==> src/rtl/btn_reset_debounce_pkg.sv <==
// Shared types for the pushbutton debouncer: FSM state encoding and a
// counter-width helper that never returns a zero-width vector.
package btn_reset_debounce_pkg;

   typedef enum logic [1:0] {
      RELEASED     = 2'd0,
      PRESS_WAIT   = 2'd1,
      PRESSED      = 2'd2,
      RELEASE_WAIT = 2'd3
   } state_e;

   function automatic int cnt_w(input int n);
      return (n < 2) ? 1 : $clog2(n);
   endfunction

endpackage

==> src/rtl/btn_reset_debounce_sync_2ff.sv <==
// Two-flop synchronizer for a single asynchronous input; reset value selectable
// so the output comes out of reset at the input's idle level.
module sync_2ff #(
   parameter logic RST_VAL = 1'b0
) (
   input  logic clk,
   input  logic rstb,
   input  logic d,
   output logic q
);

   logic meta_q;
   logic sync_q;

   always_ff @(posedge clk or negedge rstb) begin
      if (!rstb) begin
         meta_q <= RST_VAL;
         sync_q <= RST_VAL;
      end else begin
         meta_q <= d;
         sync_q <= meta_q;
      end
   end

   assign q = sync_q;

endmodule

==> src/rtl/btn_reset_debounce.sv <==
// Pushbutton debouncer: synchronizes a bouncing key and emits a debounced level
// plus single-cycle press, release and one-shot long-hold events.
//
//   state        | meaning
//   RELEASED     | debounced level 0, waiting for the key to go active
//   PRESS_WAIT   | key active, counting stable cycles before accepting the press
//   PRESSED      | debounced level 1, hold timer running until it fires once
//   RELEASE_WAIT | key inactive, counting stable cycles before accepting release
module btn_reset_debounce
   import btn_reset_debounce_pkg::*;
#(
   parameter int STABLE_CNT    = 50000,
   parameter int HOLD_CNT      = 0,
   parameter int ACTIVE_LOW_IN = 1
) (
   input  logic clk,
   input  logic rstb,
   input  logic btn_in,
   output logic btn_level,
   output logic press_pulse,
   output logic release_pulse,
   output logic hold_pulse
);

   localparam int            CW        = cnt_w(STABLE_CNT);
   localparam int            HW        = cnt_w(HOLD_CNT + 1);
   localparam logic [CW-1:0] CNT_LAST  = CW'(STABLE_CNT - 1);
   localparam bit            HOLD_EN   = (HOLD_CNT > 0);
   localparam logic [HW-1:0] HOLD_LAST = HOLD_EN ? HW'(HOLD_CNT - 1) : '0;
   localparam logic          IDLE_RAW  = (ACTIVE_LOW_IN != 0);

   logic sync_btn;
   logic btn_act;

   state_e        state_q, state_d;
   logic [CW-1:0] cnt_q, cnt_d;
   logic [HW-1:0] hold_cnt_q, hold_cnt_d;
   logic          hold_done_q, hold_done_d;
   logic          level_q, level_d;
   logic          press_q, press_d;
   logic          release_q, release_d;
   logic          hold_q, hold_d;

   sync_2ff #(
      .RST_VAL (IDLE_RAW)
   ) u_sync (
      .clk  (clk),
      .rstb (rstb),
      .d    (btn_in),
      .q    (sync_btn)
   );

   assign btn_act = sync_btn ^ IDLE_RAW;

   always_ff @(posedge clk or negedge rstb) begin
      if (!rstb) begin
         state_q     <= RELEASED;
         cnt_q       <= '0;
         hold_cnt_q  <= '0;
         hold_done_q <= 1'b0;
         level_q     <= 1'b0;
         press_q     <= 1'b0;
         release_q   <= 1'b0;
         hold_q      <= 1'b0;
      end else begin
         state_q     <= state_d;
         cnt_q       <= cnt_d;
         hold_cnt_q  <= hold_cnt_d;
         hold_done_q <= hold_done_d;
         level_q     <= level_d;
         press_q     <= press_d;
         release_q   <= release_d;
         hold_q      <= hold_d;
      end
   end

   always_comb begin
      state_d     = state_q;
      cnt_d       = cnt_q;
      hold_cnt_d  = hold_cnt_q;
      hold_done_d = hold_done_q;
      level_d     = level_q;
      press_d     = 1'b0;
      release_d   = 1'b0;
      hold_d      = 1'b0;

      case (state_q)
         RELEASED: begin
            if (btn_act) begin
               state_d = PRESS_WAIT;
               cnt_d   = '0;
            end
         end
         PRESS_WAIT: begin
            if (!btn_act) begin
               state_d = RELEASED;
               cnt_d   = '0;
            end else if (cnt_q == CNT_LAST) begin
               state_d     = PRESSED;
               level_d     = 1'b1;
               press_d     = 1'b1;
               hold_cnt_d  = '0;
               hold_done_d = 1'b0;
            end else begin
               cnt_d = cnt_q + 1'b1;
            end
         end
         PRESSED: begin
            if (!btn_act) begin
               state_d = RELEASE_WAIT;
               cnt_d   = '0;
            end
            // The hold timer still advances on the edge that leaves for RELEASE_WAIT.
            if (HOLD_EN && !hold_done_q) begin
               if (hold_cnt_q == HOLD_LAST) begin
                  hold_d      = 1'b1;
                  hold_done_d = 1'b1;
               end else begin
                  hold_cnt_d = hold_cnt_q + 1'b1;
               end
            end
         end
         RELEASE_WAIT: begin
            if (btn_act) begin
               state_d = PRESSED;
            end else if (cnt_q == CNT_LAST) begin
               state_d   = RELEASED;
               level_d   = 1'b0;
               release_d = 1'b1;
            end else begin
               cnt_d = cnt_q + 1'b1;
            end
         end
         default: begin
            state_d = RELEASED;
         end
      endcase
   end

   assign btn_level     = level_q;
   assign press_pulse   = press_q;
   assign release_pulse = release_q;
   assign hold_pulse    = hold_q;

endmodule

==> config.mk <==
export PLATFORM = ihp-sg13g2
export DESIGN_NAME = btn_reset_debounce
export DESIGN_NICKNAME = d
export VERILOG_FILES = /design/src/rtl/btn_reset_debounce_pkg.sv /design/src/rtl/btn_reset_debounce_sync_2ff.sv /design/src/rtl/btn_reset_debounce.sv
export SDC_FILE = /design/constraint.sdc
export NUM_CORES = 1
export LEC_CHECK = 0
export ABC_CLOCK_PERIOD_IN_PS = 3590
export BUFFER_PORTS_ARGS = -buffer_cell sg13g2_buf_2
export CAP_MARGIN = 0
export CELL_PAD_IN_SITES_DETAIL_PLACEMENT = 0
export CELL_PAD_IN_SITES_GLOBAL_PLACEMENT = 2
export CORE_MARGIN = 24
export CORE_UTILIZATION = 43
export CTS_CLUSTER_SIZE = 6
export DETAILED_ROUTE_END_ITERATION = 16
export PLACE_DENSITY_LB_ADDON = 0.1
export SLEW_MARGIN = 20
export SYNTH_ARGS = -nofsm -noshare
export SYNTH_HDL_FRONTEND = slang
export SYNTH_HIERARCHICAL = 1
export SYNTH_SLANG_ARGS = --single-unit
==> constraint.sdc <==
create_clock -name clk -period 3.59 [get_ports clk]
set_clock_uncertainty 0.05 [all_clocks]
set_input_delay 0.718 -clock clk [delete_from_list [all_inputs] [get_ports clk]]
set_output_delay 0.718 -clock clk [all_outputs]
set_load 0.05 [all_outputs]
==> impl_metrics.ini, run 1 <==
[die]
initial_utilization_pct = 46.2
num_rows = 18
die_width_um = 121
dieArea_um2 = 14600
io_pins = 7
die_y_um = 121
core-area_um2 = 4930
tap_cells = 0

[pwr]
p_switching_uw = 73.3
swShare_pct = 15.3
finalPower_uw = 479
clkPwrFrac_pct = 22.8
power_density_nw_per_um2 = 199
comb_power_share_pct = 4.1
p_seq_share_pct = 73.1
p_leak_uw = 0.165
p_int_uw = 405
peakVddDrop_v = 0.00181

[layout]
multi_input_area_um2 = 1030
drive_above_1_share_pct = 10.7
insertedDiodeCount = 0
n_fill_cell = 299
fin_nets = 163
layout_common_cells = 29 x o21ai_1, 23 x dfrbpq_1, 10 x nor2_1, 10 x inv_1
regArea_um2 = 1130
layout_commonest_cell = o21ai_1
area_growth_pct = 5.74

[worst_setup_path]
crit_start = cnt_q[0]
r2r_start = cnt_q[0]
crit_fanout = 8
reg2regPathDepth = 5
crit_arrival_ns = 1.57
path_class = flip-flop to flip-flop
end_kind = flip-flop
critPathLaunchType = flip-flop
rr_endpoint = cnt_q[15]
reg2reg_slack_ns = 2.04
cp.required_ns = 3.61

[logic_synthesis]
synth_area_um2 = 2280
synth_top_area_share_pct = 49.5
synth_cell_type_count = 23
synth-seq-area-share_pct = 49.5
yosysTopAreaCell = dfrbpq_1
synthTopCellsByArea = dfrbpq_1 49%, o21ai_1 12%, nand4_1 3.8%
syn_inst = 147
synth_warnings = 4
syn-num-nets = 150
ys_ff_latch = 23
syn_avg_cell_area_um2 = 15.5

[hold_path]
min_path_cells = 0
hp-class = flip-flop to flip-flop
hp-start = u_sync/meta_q
whs_endpoint = u_sync/q

[clocking]
cts_made_buffers = 5
clock-root-buffer = buf_4
path_clk_slew_ns = 0.04
cts_hold_buf = 0
cts_buffer_depth = 2
cts_resized = 0
htree_levels = 2
clk_latency_ns = 0.19
cts_tree = done
postCtsSetupBuffers = 0
clock_sinks = 23

[grt]
grt_pass1_vias = 1025
antenna_found_initial = 0
overflow = 0
grt_first_pass_wirelength_um = 6310
track_usage_pct = 3.97
grt_max_degree = 9

[placement]
hpwl_um = 2850
port_buffers = 5
gp_congestion = 0.458

[sta]
tightestPinTransition_ns = 0.452
relSlewSlack_pct = 82.0
hold_viol = 0
finalCriticalPeriod_ns = 1.55
fmax_ghz = 0.644
finalSetupViolations = 0
fin_crit_sh_pct = 43.2
rsz0062_at_grt = false
drv_slew = 0
fanout_violations = 0
fin_tns_setup_ns = 0

[route]
wl_per_cell_um = 24.4
viasPerCell = 6.94
ant_nets = 0
drt_iter0_drc = 59
drc_errors = 0
first_pass_iters = 4
wirelength_um = 3880
routed-via-count = 1103

[run_status]
status = finished clean

[flow_run]
maxCapViolCount = 0
==> layer usage <==
metal	vias to the layer above	wire length, µm	track usage [%]	part of all wire (%)
Metal5	-	0	0	0
Metal2	507	2060	10.2	53
Metal4	0	111	0	2.9
Metal3	32	1710	6.15	44
Metal1	564	-	-	-
==> how the worst max path moves through the flow <==
| stage | end | slack, ns | cells past startpoint |
|---|---|---|---|
| 6_report | cnt_q[15] | 2.04 | 5 |
| 5_1_grt | cnt_q[15] | 1.87 | 5 |
| 4_1_cts | cnt_q[15] | 2.03 | 5 |
| 3_5_place_dp | cnt_q[15] | 2.05 | 5 |
| 3_3_place_gp | cnt_q[15] | 2.08 | 5 |
| 2_1_floorplan | state_q[1] | 2.39 | 5 |
==> worst max-delay path: stages, from the launching register on <==
cell and delay [ns]:
dfrbpq_1 0.24, nand4_1 0.42, nor4_2 0.35, nand2_1 0.15, mux2_1 0.16, nand4_1 0.07
==> stage by stage <==
step / util (%) / std cells / setup slack (ns) / hold WS, ns / cell area (µm²)
after global placement: 47.2 / 153 / 2.08 / 0.140 / 2330
after CTS: 48.8 / 159 / 2.03 / 0.157 / 2410
after detailed placement: 47.2 / 153 / 2.05 / 0.145 / 2330
after floorplan: - / 147 / 2.39 / 0.134 / 2280
after global routing: 48.8 / 159 / 1.87 / 0.164 / 2410
final: 48.8 / 159 / 2.04 / 0.153 / 2410
==> state kept, by name, indices dropped and copies added (netlist names) <==
| name | cells |
|---|---|
| cnt_q | 16 |
| state_q | 2 |
| btn_level | 1 |
| press_pulse | 1 |
| release_pulse | 1 |
| u_sync/meta_q | 1 |
| u_sync/q | 1 |
==> synth_stat cells (all sizes together) <==
cell     n
o21ai   29
nor2    10
buf      7
or2      2
a22oi    3
a21o     4
and3     1
a21oi    9
inv     11
nor3     6
nand2   11
nand4    8
nand2b   3
dfrbpq  23
mux2     2
nor4     7
and2     4
tielo    1
xnor2    1
nand3    5
==> kinds of logic after synthesis <==
kind of cell | Yosys count | synth area share, %
AND/OR/NAND/NOR | 57 | 24.1
AO/OA/AOI/OAI | 45 | 18.8
flip-flops | 23 | 49.5
buffers and inverters | 18 | 5.02
multiplexers | 2 | 1.59
XOR/XNOR | 1 | 0.637
other | 1 | 0.319
==> power by group through the flow <==
stage	Combinational [µW]	Clock, µW	Sequential (µW)
floorplan	12.1	0	354
global placement	19.4	0	354
detailed placement	19.6	0	354
CTS	19.7	112	350
global route	22.0	122	350
finish	19.8	109	350
==> layout make-up <==
class	instances	share of cell area, %
inverters	11	2.64
clock buffers	5	3.01
flip-flops and latches	23	46.8
clock inverters	1	0.226
tie cells	1	0.301
repair buffers	13	4.30
multi-input cells	105	42.7
No activity file was read; power rests on OpenSTA's default activity.
==> run 2: changes to the inputs <==
Settings changed: ABC_CLOCK_PERIOD_IN_PS 3590 to 1400, CORE_UTILIZATION 43 to 36.
Clock period 3.59 ns to 1.4 ns, I/O delays scaled along.
==> run 2 against run 1 <==
Hold slack lost 0.0082 ns. Register-to-register slack worse by 1.9 ns. Die area increased by 12%. Global-route usage decreased by 0.42 points. Cell area is 2.0% higher. Wire length rose by 0.72%. Non-clock buffer count up 5. Largest power group unchanged.
==> impl_metrics.ini, run 2 (synthesis results as in run 1) <==
[pwr]
peakVddDrop_v = 0.00188
power_density_nw_per_um2 = 499
p_leak_uw = 0.227

[worst_setup_path]
reg2reg_slack_ns = 0.11
rr_endpoint = cnt_q[14]
cp_slowest_cell = dfrbpq_1
path_class = flip-flop to flip-flop
r2r_start = cnt_q[2]
endpoint = cnt_q[14]
end_kind = flip-flop
worstPathCellList = nand4_1, buf_2, nor4_2, buf_1, o21ai_1, o21ai_1, o21ai_1
reg2regPathDepth = 7
crit_start = cnt_q[2]
cp.required_ns = 1.41
critPathLaunchType = flip-flop
cpPeakStageDelay_ns = 0.23
crit_fanout = 8
crit_top_cell = o21ai_1
crit_arrival_ns = 1.30

[layout]
layout.cells.non_filler = 164
largestRegisters = cnt_q x16, state_q x2
layout_commonest_cell = o21ai_1
layout_common_cells = 29 x o21ai_1, 23 x dfrbpq_1, 10 x nor2_1, 10 x inv_1
drive_above_1_share_pct = 12.8
area_growth_pct = 7.89
largest_reg_flops = 16
insertedDiodeCount = 0
regMostFlops = cnt_q
fin_nets = 168
postLayoutCellArea_um2 = 2460
n_fill_cell = 385

[route]
drt_iter0_drc = 65
wirelength_um = 3910
wl_per_cell_um = 23.8
routed-via-count = 1079
ant_nets = 0
metal2_length_um = 2050
first_pass_iters = 4
dr_wl_metal3_um = 1830
metal4WireLength_um = 35
viasPerCell = 6.58
drc_errors = 0

[die]
initial_utilization_pct = 38.0
io_pins = 7
die_y_um = 128
num_rows = 20
core-area_um2 = 5990
die_width_um = 128
dieArea_um2 = 16300
tap_cells = 0

[clocking]
cts_made_buffers = 5
cts_tree = done
clock_sinks = 23
cts_buffer_depth = 2
clock-root-buffer = buf_4
clk_latency_ns = 0.19
path_clk_slew_ns = 0.04
postCtsSetupBuffers = 0
cts_hold_buf = 0
htree_levels = 2

[grt]
use_metal4_pct = 0
grt_first_pass_wirelength_um = 6340
track_usage_pct = 3.55
metal3_usage_pct = 5.71
overflow = 0
metal2_usage_pct = 8.82
grt_pass1_vias = 1027
busiest_layer = Metal2
antenna_found_initial = 0
grt_max_degree = 9

[hold_path]
hp-class = primary input to flip-flop

[placement]
place_ws_ns = 0.111
dpl_cell_area_um2 = 2380
dp.cells = 158
port_buffers = 5
hpwl_um = 2950
gp_congestion = 0.500

[flow_run]
maxCapViolCount = 0

[sta]
drv_slew = 0
fanout_violations = 0
rsz0062_at_grt = false
fin_tns_setup_ns = 0
fmax_ghz = 0.776
finalSetupViolations = 0
hold_slack_ns = 0.145
tightestPinTransition_ns = 0.319
hold_viol = 0
setup_ws_ns = 0.111
fin_crit_sh_pct = 92.0
finalCriticalPeriod_ns = 1.29
relSlewSlack_pct = 87.3

[run_status]
status = finished clean
-- run 2: stage by stage --
stage               total power [µW]  util (%)
finish                          1230      41.0
global route                    1260      41.0
CTS                             1230      41.0
detailed placement               962      39.7
global placement                 961      39.7
floorplan                        938         -
-- run 2: cell type report --
type,instances,area (µm²),share of cell area (%)
Tie cell,1,7.26,0.295
Timing Repair Buffer,18,152,6.20
Clock inverter,1,5.44,0.222
Sequential cell,23,1130,45.9
Multi-Input combinational cell,105,1030,41.9
Inverter,11,63.5,2.58
Clock buffer,5,72.6,2.95
-- run 2: worst max-delay path, delay by kind of cell (launching register included) --
family | cells | cell delay, ns
simple gates | 2 | 0.33
flops | 1 | 0.23
buf+inv | 2 | 0.30
compound gates | 3 | 0.25
-- run 2: what timing repair did --
action | CTS | global route
hold endpoints to repair | 0 | 0
resized for setup | 0 | 1
endpoints found under the setup margin | 0 | 2
-- run 2: worst min path at each step --
stage / from / cells after the start / slack, ns / to
after floorplan: u_sync/meta_q / 0 / 0.13 / u_sync/q
after global placement: u_sync/meta_q / 0 / 0.14 / u_sync/q
after detailed placement: u_sync/meta_q / 0 / 0.14 / u_sync/q
after CTS: btn_in / 2 / 0.14 / u_sync/meta_q
after global routing: btn_in / 2 / 0.13 / u_sync/meta_q
final: btn_in / 2 / 0.14 / u_sync/meta_q
-- run 2: per-layer routing --
| layer | share of wire (%) | vias up |
|---|---|---|
| Metal1 | - | 574 |
| Metal5 | 0 | - |
| Metal4 | 0.90 | 0 |
| Metal2 | 52 | 495 |
| Metal3 | 47 | 10 |
-- run 2: report_power, final --
group,total (µW),switching (µW),internal [µW]
registers,896,4.03,892
logic,54.1,38.0,16.0
clock network,275,141,134
total,1230,183,1040
==> run 3: changes to the inputs <==
Settings changed: CTS_CLUSTER_SIZE 6 to 8, SYNTH_HIERARCHICAL 1 to unset.
==> run 3 against run 2 <==
Wire length grew 41%. Worst setup slack gained 0.0088 ns. First-iteration DRC count grew 77%. Register-to-register slack is essentially flat. Sequential cell count is the same. Global-route usage grew 0.89 points. Die area grew 12%. Clock-buffer cell count is the same. Via count grew 41%. Hold slack is essentially flat.
==> impl_metrics.ini, run 3 <==
[run_status]
status = finished clean

[sta]
relSlewSlack_pct = 84.2
drv_slew = 0
setup_ws_ns = 0.120
fin_crit_sh_pct = 91.4
tightestPinTransition_ns = 0.397
finalCriticalPeriod_ns = 1.28
fanout_violations = 0
rsz0062_at_grt = false
fmax_ghz = 0.781
hold_viol = 0
finalSetupViolations = 0
fin_tns_setup_ns = 0

[grt]
overflow = 0
grt_first_pass_wirelength_um = 9070
metal3_usage_pct = 7.55
busiest_layer = Metal2
grt_max_degree = 9
track_usage_pct = 4.43
metal2_usage_pct = 10.4
antenna_found_initial = 0
use_metal4_pct = 0.0775
grt_pass1_vias = 1457

[worst_setup_path]
r2r_start = cnt_q[2]
crit_start = cnt_q[2]
cp_slowest_cell = and4_2
path_class = flip-flop to flip-flop
worstPathCellList = and4_2, nand4_1, o21ai_1, nand2b_1, a221oi_1
crit_fanout = 8
cpPeakStageDelay_ns = 0.27
cp.required_ns = 1.40
critPathLaunchType = flip-flop
reg2reg_slack_ns = 0.12
crit_arrival_ns = 1.28
end_kind = flip-flop

[route]
metal2_length_um = 2720
dr_wl_metal3_um = 2600
drc_errors = 0
wl_per_cell_um = 25.3
drt_iter0_drc = 115
metal4WireLength_um = 182
ant_nets = 0
first_pass_iters = 4
wirelength_um = 5510
viasPerCell = 7.00
routed-via-count = 1525

[hold_path]
hp-class = primary input to flip-flop
hp-start = btn_in

[logic_synthesis]
syn_avg_cell_area_um2 = 14.3
synth_area_um2 = 2720
synth-seq-area-share_pct = 41.5
ys.flop_type = dfrbpq_1
syn_inst = 190
synth_top_area_share_pct = 41.5
synthTopCellsByArea = dfrbpq_1 41%, o21ai_1 8.4%, nor2_1 4.8%
synth_cell_type_count = 31
yosysMostFrequentCell = o21ai_1
ys_ff_latch = 23
yosys-top-cells-count = 25 x o21ai_1, 23 x dfrbpq_1, 18 x nor2_1
syn-num-nets = 193
yosysTopAreaCell = dfrbpq_1
synth_warnings = 1

[flow_run]
maxCapViolCount = 0

[layout]
drive_above_1_share_pct = 7.34
fin_nets = 222
area_growth_pct = 7.82
layout_common_cells = 26 x buf_1, 25 x o21ai_1, 23 x dfrbpq_1
largestRegisters = cnt_q x16, state_q x2
insertedDiodeCount = 0
layout_commonest_cell = buf_1
regMostFlops = cnt_q
n_fill_cell = 475
largest_reg_flops = 16

[pwr]
comb_power_share_pct = 5.4
swShare_pct = 15.8
p_switching_uw = 196
p_leak_uw = 0.272
p_seq_share_pct = 72.2
clkPwrFrac_pct = 22.4
power_density_nw_per_um2 = 425
p_int_uw = 1050
peakVddDrop_v = 0.00352

[placement]
hpwl_um = 4160
port_buffers = 5
place_ws_ns = 0.0252
gp_congestion = 0.472

[clocking]
cts_hold_buf = 0
cts_made_buffers = 5
clk_latency_ns = 0.19
cts_buffer_depth = 2
path_clk_slew_ns = 0.04
cts_tree = done
clock-root-buffer = buf_4
htree_levels = 2
clock_sinks = 23

[die]
die_width_um = 135
die_y_um = 135
dieArea_um2 = 18200
num_rows = 22
io_pins = 7
initial_utilization_pct = 37.8
tap_cells = 0
core-area_um2 = 7190
run 3: cell types whose count changed after synthesis, moves of 3 or more:
cell	before	now
a22oi_1	3	12
nor2_1	10	18
nand3_1	5	11
and2_1	4	9
and4_1	0	5
nor2b_1	0	5
inv_1	9	13
o21ai_1	29	25
a21o_1	4	1
buf_8	0	3
nand2_1	9	12
nor4_2	3	0
run 3: layout make-up:
class	count	area, µm²	share of cell area, %
multi-input combinational	141	1380	47.1
sequential	23	1130	38.5
timing repair buffer	34	267	9.11
clock buffer	5	72.6	2.48
inverter	13	70.8	2.42
tie	1	7.26	0.248
clock inverter	1	5.44	0.186
run 3: cell families (layout without fill, tap and decap cells):
family / Yosys count / count (layout) / synth area share, %
xor gates and xnor gates: 3 / 3 / 1.60
DFF: 23 / 23 / 41.5
AOI/OAI and AO/OA: 49 / 49 / 17.9
other: 1 / 1 / 0.267
muxes: 1 / 1 / 0.668
and+or+nand+nor: 88 / 88 / 30.1
buffers and inverters: 25 / 53 / 7.95
run 3: repair_timing:
item                       4_1_cts  5_1_grt
gates resized for setup          1        1
setup endpoints to repair        2        7
setup buffers                    0        4
pin swaps                        1        2
run 3: final timing paths:
path                            endpoint  depth (start not counted)
setup / recovery                cnt_q[2]                          5
hold reg to reg                 u_sync.q                          0
max in group asynchronous     state_q[0]                          2
setup reg to reg                cnt_q[2]                          5
min in group asynchronous      cnt_q[11]                          1
hold / removal             u_sync.meta_q                          2
run 3: critical path: cells and delay by family, from the launching register on:
family | cells | cell delay, ns
flip-flops | 1 | 0.24
AND/OR/NAND/NOR | 3 | 0.57
AO/OA/AOI/OAI | 2 | 0.28
run 3: per-stage QoR:
step / instances / utilization [%] / power [µW] / area [µm²] / hold WS [ns]
finish: 218 / 40.8 / 1240 / 2930 / 0.145
global route: 218 / 40.8 / 1290 / 2930 / 0.135
CTS: 214 / 40.2 / 1250 / 2890 / 0.136
detailed placement: 208 / 39.0 / 973 / 2800 / 0.138
global placement: 208 / 39.0 / 974 / 2800 / 0.138
floorplan: 190 / - / 944 / 2720 / 0.134
run 3: layer usage:
layer	vias to the layer above	share of wire, %
Metal1	752	-
Metal2	708	49
Metal3	58	47
Metal4	7	3.3
Metal5	-	0.20
run 3: power groups by stage:
stage / Sequential [µW] / Clock (µW) / Combinational [µW]
global placement: 909 / 0 / 65.0
floorplan: 910 / 0 / 34.5
CTS: 897 / 290 / 65.3
finish: 898 / 278 / 67.5
detailed placement: 909 / 0 / 64.7
global route: 897 / 314 / 76.8
